### src/rtl/disp_pkg.sv
// disp_pkg: shared constants for the multiplexed hex display scanner (DISP_SCAN_LZB_EN enables leading-zero blanking)
package disp_pkg;
  localparam int NDIG_DEF = 4;
  localparam int DIV_DEF = 50000;
  localparam int NIB = 4;
`ifdef DISP_SCAN_LZB_EN
  localparam bit LZB_EN = 1'b1;
`else
  localparam bit LZB_EN = 1'b0;
`endif
endpackage

### src/rtl/disp_tick.sv
// disp_tick: free-running prescaler, tick high during the last cycle of each DIV-cycle slot
module disp_tick #(
  parameter int DIV = disp_pkg::DIV_DEF
) (
  input  logic clk,
  input  logic rst,
  output logic tick
);
  localparam int W = $clog2(DIV);
  logic [W-1:0] cnt_q, cnt_d;
  // wrap the count at DIV-1 and flag that cycle as the tick
  always_comb begin
    tick = cnt_q == W'(DIV - 1);
    cnt_d = tick ? '0 : cnt_q + 1'b1;
  end
  // prescaler state
  always_ff @(posedge clk or posedge rst)
    if (rst) cnt_q <= '0;
    else cnt_q <= cnt_d;
endmodule

### src/rtl/disp_scan.sv
// disp_scan: NDIG-digit hex display scanner with tear-free frame-synchronous updates (DISP_SCAN_LZB_EN enables leading-zero blanking)
module disp_scan
  import disp_pkg::*;
#(
  parameter int NDIG = NDIG_DEF,
  parameter int DIV = DIV_DEF
) (
  input  logic                  clk,
  input  logic                  rst,
  input  logic                  load,
  input  logic [NIB*NDIG-1:0]   value,
  output logic                  ready,
  output logic [NIB-1:0]        hex,
  output logic [NDIG-1:0]       an
);
  localparam int IW = $clog2(NDIG);
  logic tick, frame, accept, commit, blank;
  logic [IW-1:0] idx_q, idx_d;
  logic live_q, live_d, pend_q, pend_d;
  logic [NIB*NDIG-1:0] shadow_q, shadow_d, disp_q, disp_d, rest;
  logic [NIB-1:0] hex_q, hex_d;
  logic [NDIG-1:0] an_q, an_d;
  disp_tick #(.DIV(DIV)) u_tick (.clk(clk), .rst(rst), .tick(tick));
  // live_q holds idx at 0 on the first tick after reset so digit 0 lights first
  always_comb begin
    frame = tick & (idx_q == IW'(NDIG - 1));
    accept = load & ~pend_q;
    commit = frame & pend_q;
    idx_d = (tick & live_q) ? ((idx_q == IW'(NDIG - 1)) ? '0 : idx_q + 1'b1) : idx_q;
    live_d = live_q | tick;
    shadow_d = accept ? value : shadow_q;
    pend_d = accept | (pend_q & ~commit);
    disp_d = commit ? shadow_q : disp_q;
    rest = disp_d >> (NIB * idx_d);
    blank = LZB_EN && (idx_d != '0) && (rest == '0);
    hex_d = tick ? (blank ? '0 : rest[NIB-1:0]) : hex_q;
    an_d = tick ? (blank ? '1 : ~(NDIG'(1) << idx_d)) : an_q;
  end
  // scan, handshake and output registers
  always_ff @(posedge clk or posedge rst)
    if (rst) begin
      idx_q <= '0;
      live_q <= 1'b0;
      pend_q <= 1'b0;
      shadow_q <= '0;
      disp_q <= '0;
      hex_q <= '0;
      an_q <= '1;
    end else begin
      idx_q <= idx_d;
      live_q <= live_d;
      pend_q <= pend_d;
      shadow_q <= shadow_d;
      disp_q <= disp_d;
      hex_q <= hex_d;
      an_q <= an_d;
    end
  assign ready = ~pend_q;
  assign hex = hex_q;
  assign an = an_q;
endmodule

### config.mk
export PLATFORM = ihp-sg13g2
export DESIGN_NAME = disp_scan
export DESIGN_NICKNAME = d
export VERILOG_FILES = /design/src/rtl/disp_pkg.sv /design/src/rtl/disp_tick.sv /design/src/rtl/disp_scan.sv
export SDC_FILE = /design/constraint.sdc
export NUM_CORES = 1
export LEC_CHECK = 0
export BUFFER_PORTS_ARGS = -buffer_cell sg13g2_buf_2
export CAP_MARGIN = 10
export CORE_MARGIN = 20
export CORE_UTILIZATION = 62
export DETAILED_ROUTE_END_ITERATION = 7
export GPL_ROUTABILITY_DRIVEN = 0
export PLACE_DENSITY_LB_ADDON = 0.12
export SYNTH_ARGS = -nofsm -noshare
export SYNTH_HDL_FRONTEND = slang
export SYNTH_HIERARCHICAL = 1
export SYNTH_SLANG_ARGS = --single-unit
### constraint.sdc
create_clock -name clk -period 3.3 [get_ports clk]
set_clock_uncertainty 0.1 [all_clocks]
set_input_delay 0.495 -clock clk [delete_from_list [all_inputs] [get_ports clk]]
set_output_delay 0.495 -clock clk [all_outputs]
set_load 0.01 [all_outputs]
==> results of run 1 <==
[flip-flops by register name, indices dropped and copies added (netlist names)]
name and cells:
idx_q 2, u_tick/cnt_q 16, hex 4, an 4
live_q 1, disp_q 16, shadow_q 16, pend_q 1
[routing by layer]
metal   wire [µm]  vias to the layer above  track usage
Metal1          -                      909            -
Metal2       3925                      812       0.1693
Metal3       3404                       15       0.1098
Metal4         44                        0            0
Metal5          0                        -            0
[layout by cell type, fill, tap and decap left out]
master / instances
buf_1: 18
buf_2: 27
dfrbpq_1: 60
nor3_1: 2
o21ai_1: 7
buf_8: 16
and2_1: 1
nand3_1: 8
or2_1: 7
buf_4: 1
nor2_1: 10
xor2_1: 4
and3_1: 1
nor4_1: 2
nand2_1: 9
nand2b_1: 1
nor2b_1: 1
inv_1: 20
nand4_1: 10
a221oi_1: 4
a22oi_1: 4
nand3b_1: 11
nor4_2: 3
xnor2_1: 13
mux2_1: 32
[per-stage QoR]
step,power (mW),cell area [µm²],worst slack (ns),utilization
CTS,1.625,5476,1.169,0.7537
global placement,1.054,5062,1.359,0.6968
detailed placement,1.058,5062,1.171,0.6968
floorplan,1.040,4788,1.688,-
global route,1.656,5476,0.9557,0.7537
finish,1.613,5476,1.165,0.7537
[final timing paths]
check	end	slack, ns	startpoint	cells after the start
setup / recovery	hex[0]	1.16	u_tick/cnt_q[1]	7
hold / removal	an[1]	0.20	an[1]	2
setup reg to reg	hex[0]	1.16	u_tick/cnt_q[1]	7
hold reg to reg	an[1]	0.20	an[1]	2
max in group asynchronous	hex[0]	2.01	rst	5
min in group asynchronous	u_tick/cnt_q[8]	0.29	rst	2
[cell type report]
cell class | count | area (µm²)
Clock buffer | 17 | 391.9
Sequential cell | 60 | 2939
Inverter | 16 | 87.09
Timing Repair Buffer | 45 | 375.6
Multi-Input combinational cell | 130 | 1660
Clock inverter | 4 | 21.77
Fill cell | 288 | 1789
[where the power goes]
part | switching (mW) | internal [mW] | total [mW]
sequential | 0.0104 | 1.00 | 1.01
combinational | 0.0145 | 0.0197 | 0.0342
clock | 0.197 | 0.368 | 0.565
[worst max-delay path: cells and delay by family (launching register included)]
kind            cells  cell delay, ns
flops               1            0.21
simple gates        3            1.05
buf+inv             1            0.24
compound gates      2            0.24
mux                 1            0.16
[cell families after synthesis]
kind of cell	synth area share
AOI/OAI and AO/OA	0.03445
xor gates and xnor gates	0.05154
buffers and inverters	0.03941
DFF	0.6139
muxes	0.1213
and+or+nand+nor	0.1395
==> summary.txt, run 1 <==
Run status
  – Status: finished with violations
  – Failing checks: fanout limit

Floorplanning
  – Die Height: approximately 130 µm
  – # rows: 22
  – Tap cells: 0
  – I/O Pins: 28
  – Core ar.: about 7300 µm²
  – Initial Util: 0.6591
  – Die Wd: 127.9 µm
  – Die area: 16,350 µm²

Synthesis
  – Ys flop type: dfrbpq_1
  – Mapped Area: 4788 µm²
  – Synth top area share: 0.6139
  – Yosys reg bits: 60
  – Syn Area/Cell: 22.27 µm²
  – Synthesized instance count: 215
  – Seq/Total Area, Yosys: 0.6139
  – Syn Nets: roughly 230
  – Area contributors post-synth: dfrbpq_1, mux2_1, xnor2_1, nand3b_1, nand4_1
  – Top-count cell post-synth: dfrbpq_1
  – Synth cell types: 25
  – Yosys warns: 4
  – Leading area contributor after synthesis: dfrbpq_1
  – Synth top cells by count: dfrbpq_1, mux2_1, inv_1

Cells and area
  – P&R area growth vs syn: 14.36%
  – Ant. Diodes: 0
  – Layout cell share with drive strength beyond 1: 0.1728
  – Nets: ~290
  – Finished Layout Cells: 272

Timing
  – Endpoints failing setup: 0
  – TNS Setup: 0 ns
  – Hold slack: 0.1969 ns
  – RSZ-0062 raised after global routing: false
  – Period utilization: 0.6470
  – Pins Over Slew Limit: 0
  – Worst-Margin Slew: 0.3687 ns
  – Min Tclk post-route: 2.135 ns
  – Fin. Hold Viols: 0
  – Slew headroom: 0.8529
  – Max Freq: roughly 470 MHz
  – Pins over their fanout limit: 1

Setup path
  – CP arrival: 2.23 ns
  – CP endpoint kind: register
  – CP Class: reg -> reg
  – Worst path slowest cell: nand4_1
  – Critical-path cell list: nand4_1 -> nor4_2 -> nand4_1 -> buf_1 -> mux2_1 -> a221oi_1 -> a22oi_1
  – CP max FO: 7
  – Startpoint types: register
  – Most used cell along the critical path: nand4_1
  – Critical path required time: about 3.4 ns
  – CP peak stage delay: roughly 0.4 ns

Power
  – Pleak: approximately 150 nW
  – Power Dens Cells: around 290 nW/µm²
  – IR drop worst, VDD: ~0.0031 V

Place
  – Post-DP HPWL: around 5700 µm
  – Dpl cells: 251
  – # port buffers: 27

Clocking
  – # Post-CTS Setup Buffers: 0
  – Clk sinks: 60
  – CTS Buf Count: 17
  – Clk Latency, worst-skew pair: 0.32 ns
  – CTS Hold Bufs: 0
  – Clk slew on worst S/H paths: approximately 0.030 ns
  – Root Driver: buf_4
  – CTS max path bufs: 2
  – Htree depth: 4
  – Cts repair resizes: 0
  – CTS tree: built

Global routing
  – Overall routing resource usage: 0.06799
  – Global route total overflow: 0
  – Initial antenna violation count: 0
  – Vias in the first global route: approximately 1,900
  – First-pass GRT wire length: approximately 12,000 µm
  – Pin count of the biggest net entering global routing: 17

Job
  – Max-Cap Viols: 0

Drt
  – DR vias: between 1,500 and 2,000
  – Detailed Route WL: between 7000 and 8000 µm
  – Vias per Instance: ~6.4
  – Routed len/inst: roughly 27 µm
  – Drt pass-1 iters: 4
  – DR iter-0 viols: 52
  – Residual DRC count: 0
  – Antenna-violating nets left: 0

Min path
  – Min-delay worst type: reg -> reg
(Power assumes the default switching activity.)
==> inputs of run 2 (changes only) <==
--- a/config.mk
+++ b/config.mk
@@ -8,7 +8,7 @@
 export BUFFER_PORTS_ARGS = -buffer_cell sg13g2_buf_2
 export CAP_MARGIN = 10
 export CORE_MARGIN = 20
-export CORE_UTILIZATION = 62
+export CORE_UTILIZATION = 52
 export DETAILED_ROUTE_END_ITERATION = 7
 export GPL_ROUTABILITY_DRIVEN = 0
 export PLACE_DENSITY_LB_ADDON = 0.12
==> constraint.sdc (replaced) <==
create_clock -name clk -period 1.9 [get_ports clk]
set_clock_uncertainty 0.1 [all_clocks]
set_input_delay 0.285 -clock clk [delete_from_list [all_inputs] [get_ports clk]]
set_output_delay 0.285 -clock clk [all_outputs]
set_load 0.01 [all_outputs]
==> summary.txt, run 2 (synthesis results as in run 1) <==
Drt
  – Routed len/inst: 26.48 µm (was 27.11 µm)
  – DRT Metal2 WL: 4212 µm (was 3925 µm)
  – Top layer in use: Metal4 (unchanged)
  – Detailed Route WL: 7308 µm (was 7374 µm)
  – Vias per Instance: 6.170 (was 6.382)
  – DR iter-0 viols: 83 (was 52)
  – Drt pass-1 iters: 4 (unchanged)
  – Antenna-violating nets left: 0 (unchanged)
  – DR vias: 1,703 (was 1,736)
  – Residual DRC count: 0 (unchanged)
  – Metal4 wire len: 187 µm (was 44 µm)
  – Metal3 WL post-DR: 2908 µm (was 3404 µm)

Power
  – Pleak: 231.0 nW (was 149.0 nW)
  – Gate power share: 0.021 (about the same)
  – P_int: 2.418 mW (was 1.391 mW)
  – Sequential group share of total power: 0.627 (was 0.629)
  – Power Dens Cells: 509.9 nW/µm² (was 294.6 nW/µm²)
  – Switching power: 390.3 µW (was 221.7 µW)
  – Sw Ratio: 0.1390 (was 0.1375)
  – Clock Power Share: 0.352 (was 0.350)
  – IR drop worst, VDD: 0.004101 V (was 0.003104 V)

Floorplanning
  – Initial Util: 0.5526 (was 0.6591)
  – I/O Pins: 28 (unchanged)
  – Die Height: 136.0 µm (was 127.9 µm)
  – # rows: 24 (was 22)
  – Core ar.: 8666 µm² (was 7265 µm²)
  – Die Wd: 136.0 µm (was 127.9 µm)
  – Tap cells: 0 (unchanged)
  – Die area: 18,490 µm² (was 16,350 µm²)

Clocking
  – Clk Latency, worst-skew pair: 0.33 ns (was 0.32 ns)
  – Clk slew on worst S/H paths: 0.03 ns (about the same)
  – # Post-CTS Setup Buffers: 0 (unchanged)
  – Clk sinks: 60 (unchanged)
  – Root Driver: buf_4 (unchanged)
  – CTS tree: built (unchanged)
  – CTS max path bufs: 2 (unchanged)
  – Htree depth: 4 (unchanged)
  – Cts repair resizes: 0 (unchanged)
  – CTS Buf Count: 17 (unchanged)
  – CTS Hold Bufs: 0 (unchanged)

Global routing
  – Initial antenna violation count: 0 (unchanged)
  – Pin count of the biggest net entering global routing: 17 (unchanged)
  – Overall routing resource usage: 0.06158 (was 0.06799)
  – First-pass GRT wire length: 11,870 µm (was 12,050 µm)
  – Global route total overflow: 0 (unchanged)
  – Vias in the first global route: 1,830 (was 1,872)

Setup path
  – Critical-path cell list: nor4_2 -> nand3b_1 -> nor4_2 -> nand4_1 -> buf_1 -> mux2_1 -> a221oi_1 -> a22oi_1 (was nand4_1 -> nor4_2 -> nand4_1 -> buf_1 -> mux2_1 -> a221oi_1 -> a22oi_1)
  – CP Buf/Inv Count: 1 (unchanged)
  – Delay-heaviest family, CP: simple AND/OR/NAND/NOR gates (unchanged)
  – Most used cell along the critical path: nor4_2 (was nand4_1)
  – Critical path required time: 2.00 ns (was 3.40 ns)
  – Flop2flop setup slack: 0.28 ns (was 1.16 ns)
  – CP max FO: 8 (was 7)
  – CP Class: reg -> reg (unchanged)
  – CP endpoint kind: register (unchanged)
  – CP peak stage delay: 0.23 ns (was 0.40 ns)
  – CP arrival: 1.72 ns (was 2.23 ns)
  – Startpoint types: register (unchanged)
  – Worst path slowest cell: dfrbpq_1 (was nand4_1)

Place
  – # port buffers: 27 (unchanged)
  – Post-DP HPWL: 5591 µm (was 5740 µm)
  – Area after DPL: 5093 µm² (was 5062 µm²)

Cells and area
  – Fillers: 427 (was 288)
  – Layout cell share with drive strength beyond 1: 0.1739 (was 0.1728)
  – Most common cell after layout, fill and taps aside: dfrbpq_1 (unchanged)
  – Nets: 293 (was 289)
  – Commonest non-fill, non-tap cells in the layout: dfrbpq_1, mux2_1, buf_2 (unchanged)
  – Largest regs: disp_q (16), shadow_q (16), u_tick/cnt_q (16) (unchanged)
  – P&R area growth vs syn: 15.01% (was 14.36%)
  – Design area: 5507 µm² (was 5476 µm²)
  – Ant. Diodes: 0 (unchanged)

Timing
  – Fin. Hold Viols: 0 (unchanged)
  – Pins Over Slew Limit: 0 (unchanged)
  – Pins over their fanout limit: 1 (unchanged)
  – Max Freq: 617.9 MHz (was 468.3 MHz)
  – Min Tclk post-route: 1.618 ns (was 2.135 ns)
  – Endpoints failing setup: 0 (unchanged)
  – Slew headroom: 0.8772 (was 0.8529)
  – Worst-Margin Slew: 0.3078 ns (was 0.3687 ns)
  – TNS Setup: 0 ns (unchanged)
  – Period utilization: 0.8517 (was 0.6470)
  – RSZ-0062 raised after global routing: false (unchanged)

Run status
  – Status: finished with violations (unchanged)
  – Failing checks: fanout limit (unchanged)

Min path
  – Min-delay worst type: in -> reg (was reg -> reg)

Job
  – Max-Cap Viols: 0 (unchanged)
run 2: changes by cell type in the layout (fill, tap and decap cells not counted), sizes merged:
cell	change
buf	+4
run 2: power by group through the flow:
stage / combinational (mW) / sequential (mW) / clock, mW
finish: 0.0582 / 1.76 / 0.989
global route: 0.0645 / 1.76 / 1.05
CTS: 0.0593 / 1.76 / 1.00
detailed placement: 0.0590 / 1.78 / 0
global placement: 0.0574 / 1.78 / 0
floorplan: 0.0365 / 1.77 / 0
run 2: cell type report:
type | instances | area (µm²) | share of cell area
repair buffers | 49 | 406.4 | 0.07381
inverters | 16 | 87.09 | 0.01582
clock buffers | 17 | 391.9 | 0.07117
clock inverters | 4 | 21.77 | 0.003954
flip-flops and latches | 60 | 2939 | 0.5338
multi-input cells | 130 | 1660 | 0.3015
run 2: through the flow:
stage | setup slack [ns] | hold WS, ns | total power, mW | utilization | std cells
global route | 0.1616 | 0.01472 | 2.883 | 0.6355 | 276
global placement | 0.3321 | 0.1707 | 1.835 | 0.5877 | 255
finish | 0.2817 | 0.03879 | 2.808 | 0.6355 | 276
CTS | 0.2728 | 0.02869 | 2.824 | 0.6355 | 276
detailed placement | 0.2828 | 0.1732 | 1.837 | 0.5877 | 255
floorplan | 0.2881 | 0.1607 | 1.806 | - | 215
run 2: worst paths after layout:
check	start	end	depth (start not counted)
hold reg to reg	u_tick/cnt_q[3]	u_tick/cnt_q[3]	1
max in group asynchronous	rst	shadow_q[15]	4
min in group asynchronous	rst	u_tick/cnt_q[15]	2
setup / recovery	u_tick/cnt_q[11]	hex[0]	8
hold / removal	value[3]	shadow_q[3]	2
setup reg to reg	u_tick/cnt_q[11]	hex[0]	8
run 2: worst register-to-register path: stages, from the launching register on:
cell	delay, ns
dfrbpq_1	0.23
nor4_2	0.13
nand3b_1	0.13
nor4_2	0.18
nand4_1	0.12
buf_1	0.20
mux2_1	0.18
a221oi_1	0.15
a22oi_1	0.09
run 2: per-layer routing:
metal,track usage,up-vias
Metal1,-,920
Metal2,0.1625,764
Metal3,0.08896,19
Metal4,0.004393,0
Metal5,0,-
==> inputs of run 3 (changes only) <==
--- a/config.mk
+++ b/config.mk
@@ -5,13 +5,14 @@
 export SDC_FILE = /design/constraint.sdc
 export NUM_CORES = 1
 export LEC_CHECK = 0
-export BUFFER_PORTS_ARGS = -buffer_cell sg13g2_buf_2
+export BUFFER_PORTS_ARGS = -buffer_cell sg13g2_buf_4
 export CAP_MARGIN = 10
 export CORE_MARGIN = 20
 export CORE_UTILIZATION = 52
 export DETAILED_ROUTE_END_ITERATION = 7
 export GPL_ROUTABILITY_DRIVEN = 0
 export PLACE_DENSITY_LB_ADDON = 0.12
+export RECOVER_POWER = 50
 export SYNTH_ARGS = -nofsm -noshare
 export SYNTH_HDL_FRONTEND = slang
 export SYNTH_HIERARCHICAL = 1
==> summary.txt, run 3 (synthesis results as in run 1) <==
Run status
  – Status: finished with violations (unchanged)
  – Failing checks: fanout limit (unchanged)

Power
  – IR drop worst, VDD: 0.004731 V (was 0.004101 V)
  – Switching power: 387.9 µW (was 390.3 µW)
  – Sw Ratio: 0.1378 (was 0.1390)
  – P_int: 2.426 mW (was 2.418 mW)
  – Sequential group share of total power: 0.626 (was 0.627)
  – Clock Power Share: 0.350 (was 0.352)
  – Power Dens Cells: 495.9 nW/µm² (was 509.9 nW/µm²)
  – Gate power share: 0.024 (was 0.021)
  – Pleak: 225.4 nW (was 231.0 nW)

Cells and area
  – Fillers: 401 (was 427)
  – Largest regs: disp_q (16), shadow_q (16), u_tick/cnt_q (16) (unchanged)
  – Finished Layout Cells: 279 (was 276)
  – Nets: 296 (was 293)
  – Design area: 5674 µm² (was 5507 µm²)
  – Ant. Diodes: 0 (unchanged)
  – Most common cell after layout, fill and taps aside: dfrbpq_1 (unchanged)
  – Commonest non-fill, non-tap cells in the layout: dfrbpq_1, mux2_1, buf_4 (was dfrbpq_1, mux2_1, buf_2)
  – P&R area growth vs syn: 18.49% (was 15.01%)
  – Layout cell share with drive strength beyond 1: 0.1649 (was 0.1739)

Clocking
  – Clk Latency, worst-skew pair: 0.33 ns (about the same)
  – CTS tree: built (unchanged)
  – Htree depth: 4 (unchanged)
  – CTS max path bufs: 2 (unchanged)
  – CTS Buf Count: 17 (unchanged)
  – Clk sinks: 60 (unchanged)
  – Root Driver: buf_4 (unchanged)
  – Cts repair resizes: 0 (unchanged)
  – CTS Hold Bufs: 0 (unchanged)
  – # Post-CTS Setup Buffers: 0 (unchanged)
  – Clk slew on worst S/H paths: 0.03 ns (about the same)

Timing
  – Pins Over Slew Limit: 0 (unchanged)
  – Period utilization: 0.8759 (was 0.8517)
  – Min Tclk post-route: 1.664 ns (was 1.618 ns)
  – Slew headroom: 0.8671 (was 0.8772)
  – Endpoints failing setup: 0 (unchanged)
  – Max Freq: 600.9 MHz (was 617.9 MHz)
  – Pins over their fanout limit: 1 (unchanged)
  – Fin. Hold Viols: 0 (unchanged)
  – TNS Setup: 0 ns (unchanged)
  – Worst-Margin Slew: 0.3334 ns (was 0.3078 ns)
  – RSZ-0062 raised after global routing: false (unchanged)

Setup path
  – CP peak stage delay: 0.23 ns (about the same)
  – Cell count along the critical path: 8 (unchanged)
  – Critical path required time: 2.00 ns (about the same)
  – CP max FO: 8 (unchanged)
  – CP Buf/Inv Count: 1 (unchanged)
  – R2R cell count: 8 (unchanged)
  – CP endpoint kind: register (unchanged)
  – CP arrival: 1.77 ns (was 1.72 ns)
  – Most used cell along the critical path: nor4_2 (unchanged)
  – Critical-path cell list: nor4_2 -> nand3b_1 -> nor4_2 -> nand4_1 -> buf_1 -> mux2_1 -> a221oi_1 -> a22oi_1 (unchanged)
  – CP Class: reg -> reg (unchanged)
  – Worst path slowest cell: dfrbpq_1 (unchanged)
  – Startpoint types: register (unchanged)
  – Delay-heaviest family, CP: simple AND/OR/NAND/NOR gates (unchanged)

Min path
  – Hold path depth: 2 (unchanged)
  – Min-delay worst type: in -> reg (unchanged)

Floorplanning
  – # rows: 24 (unchanged)
  – Initial Util: 0.5526 (unchanged)
  – I/O Pins: 28 (unchanged)
  – Die Wd: 136.0 µm (unchanged)
  – Tap cells: 0 (unchanged)
  – Die area: 18,490 µm² (unchanged)
  – Core ar.: 8666 µm² (unchanged)
  – Die Height: 136.0 µm (unchanged)

Job
  – Max-Cap Viols: 0 (unchanged)

Global routing
  – Vias in the first global route: 1,887 (was 1,830)
  – Pin count of the biggest net entering global routing: 17 (unchanged)
  – Global route total overflow: 0 (unchanged)
  – Initial antenna violation count: 0 (unchanged)
  – Metal3 Track Usage GR: 0.08720 (was 0.08896)
  – Overall routing resource usage: 0.06550 (was 0.06158)
  – Grt peak-use layer: Metal2 (unchanged)
  – Grt Metal2 use: 0.1858 (was 0.1625)
  – First-pass GRT wire length: 12,790 µm (was 11,870 µm)
  – Metal4 GRT Util: 0.001550 (was 0.004393)

Drt
  – Antenna-violating nets left: 0 (unchanged)
  – Routed len/inst: 28.09 µm (was 26.48 µm)
  – DR vias: 1,799 (was 1,703)
  – DR iter-0 viols: 110 (was 83)
  – Residual DRC count: 0 (unchanged)
  – Drt pass-1 iters: 4 (unchanged)
  – Detailed Route WL: 7836 µm (was 7308 µm)
  – Vias per Instance: 6.448 (was 6.170)

Place
  – Dpl cells: 258 (was 255)
  – Post-DP HPWL: 6119 µm (was 5591 µm)
  – Area after DPL: 5260 µm² (was 5093 µm²)
  – # port buffers: 27 (unchanged)
-- run 3: changes by cell type in the layout (fill, tap and decap cells not counted), sizes merged --
cell / before / now
dlygate4sd2: 0 / 1
buf: 66 / 68
-- run 3: routing by layer --
layer | up-vias | wire [µm] | part of all wire
Metal1 | 927 | - | -
Metal2 | 811 | 4647 | 0.59
Metal3 | 61 | 2923 | 0.37
Metal4 | 0 | 265 | 0.034
Metal5 | - | 0 | 0
-- run 3: cell type report --
class / instances / area (µm²) / area share
clock inverters: 4 / 21.77 / 0.003838
clock buffers: 17 / 391.9 / 0.06908
repair buffers: 52 / 573.4 / 0.1011
inverters: 16 / 87.09 / 0.01535
flip-flops and latches: 60 / 2939 / 0.5181
multi-input cells: 130 / 1660 / 0.2926
-- run 3: power by group through the flow --
| stage | combinational (mW) | clock, mW | sequential [mW] |
|---|---|---|---|
| 2_1_floorplan | 0.0365 | 0 | 1.77 |
| 3_3_place_gp | 0.0653 | 0 | 1.78 |
| 3_5_place_dp | 0.0675 | 0 | 1.78 |
| 4_1_cts | 0.0684 | 0.998 | 1.76 |
| 5_1_grt | 0.0731 | 1.05 | 1.76 |
| 6_report | 0.0671 | 0.985 | 1.76 |
-- run 3: stage by stage --
step / setup slack (ns) / utilization / hold WS, ns / total power [mW]
floorplan: 0.2881 / - / 0.1607 / 1.806
global placement: 0.3138 / 0.6070 / 0.1721 / 1.841
global route: 0.1038 / 0.6547 / 0.02187 / 2.892
finish: 0.2358 / 0.6547 / 0.04328 / 2.814
detailed placement: 0.2740 / 0.6070 / 0.1940 / 1.846
CTS: 0.2549 / 0.6547 / 0.03592 / 2.830
-- run 3: worst paths after layout --
kind / slack (ns) / from / to
max in group asynchronous: 0.91 / rst / shadow_q[13]
setup / recovery: 0.24 / u_tick/cnt_q[11] / hex[3]
setup reg to reg: 0.24 / u_tick/cnt_q[11] / hex[3]
hold reg to reg: 0.20 / an[1] / an[1]
hold / removal: 0.04 / value[2] / shadow_q[2]
min in group asynchronous: 0.23 / rst / u_tick/cnt_q[14]
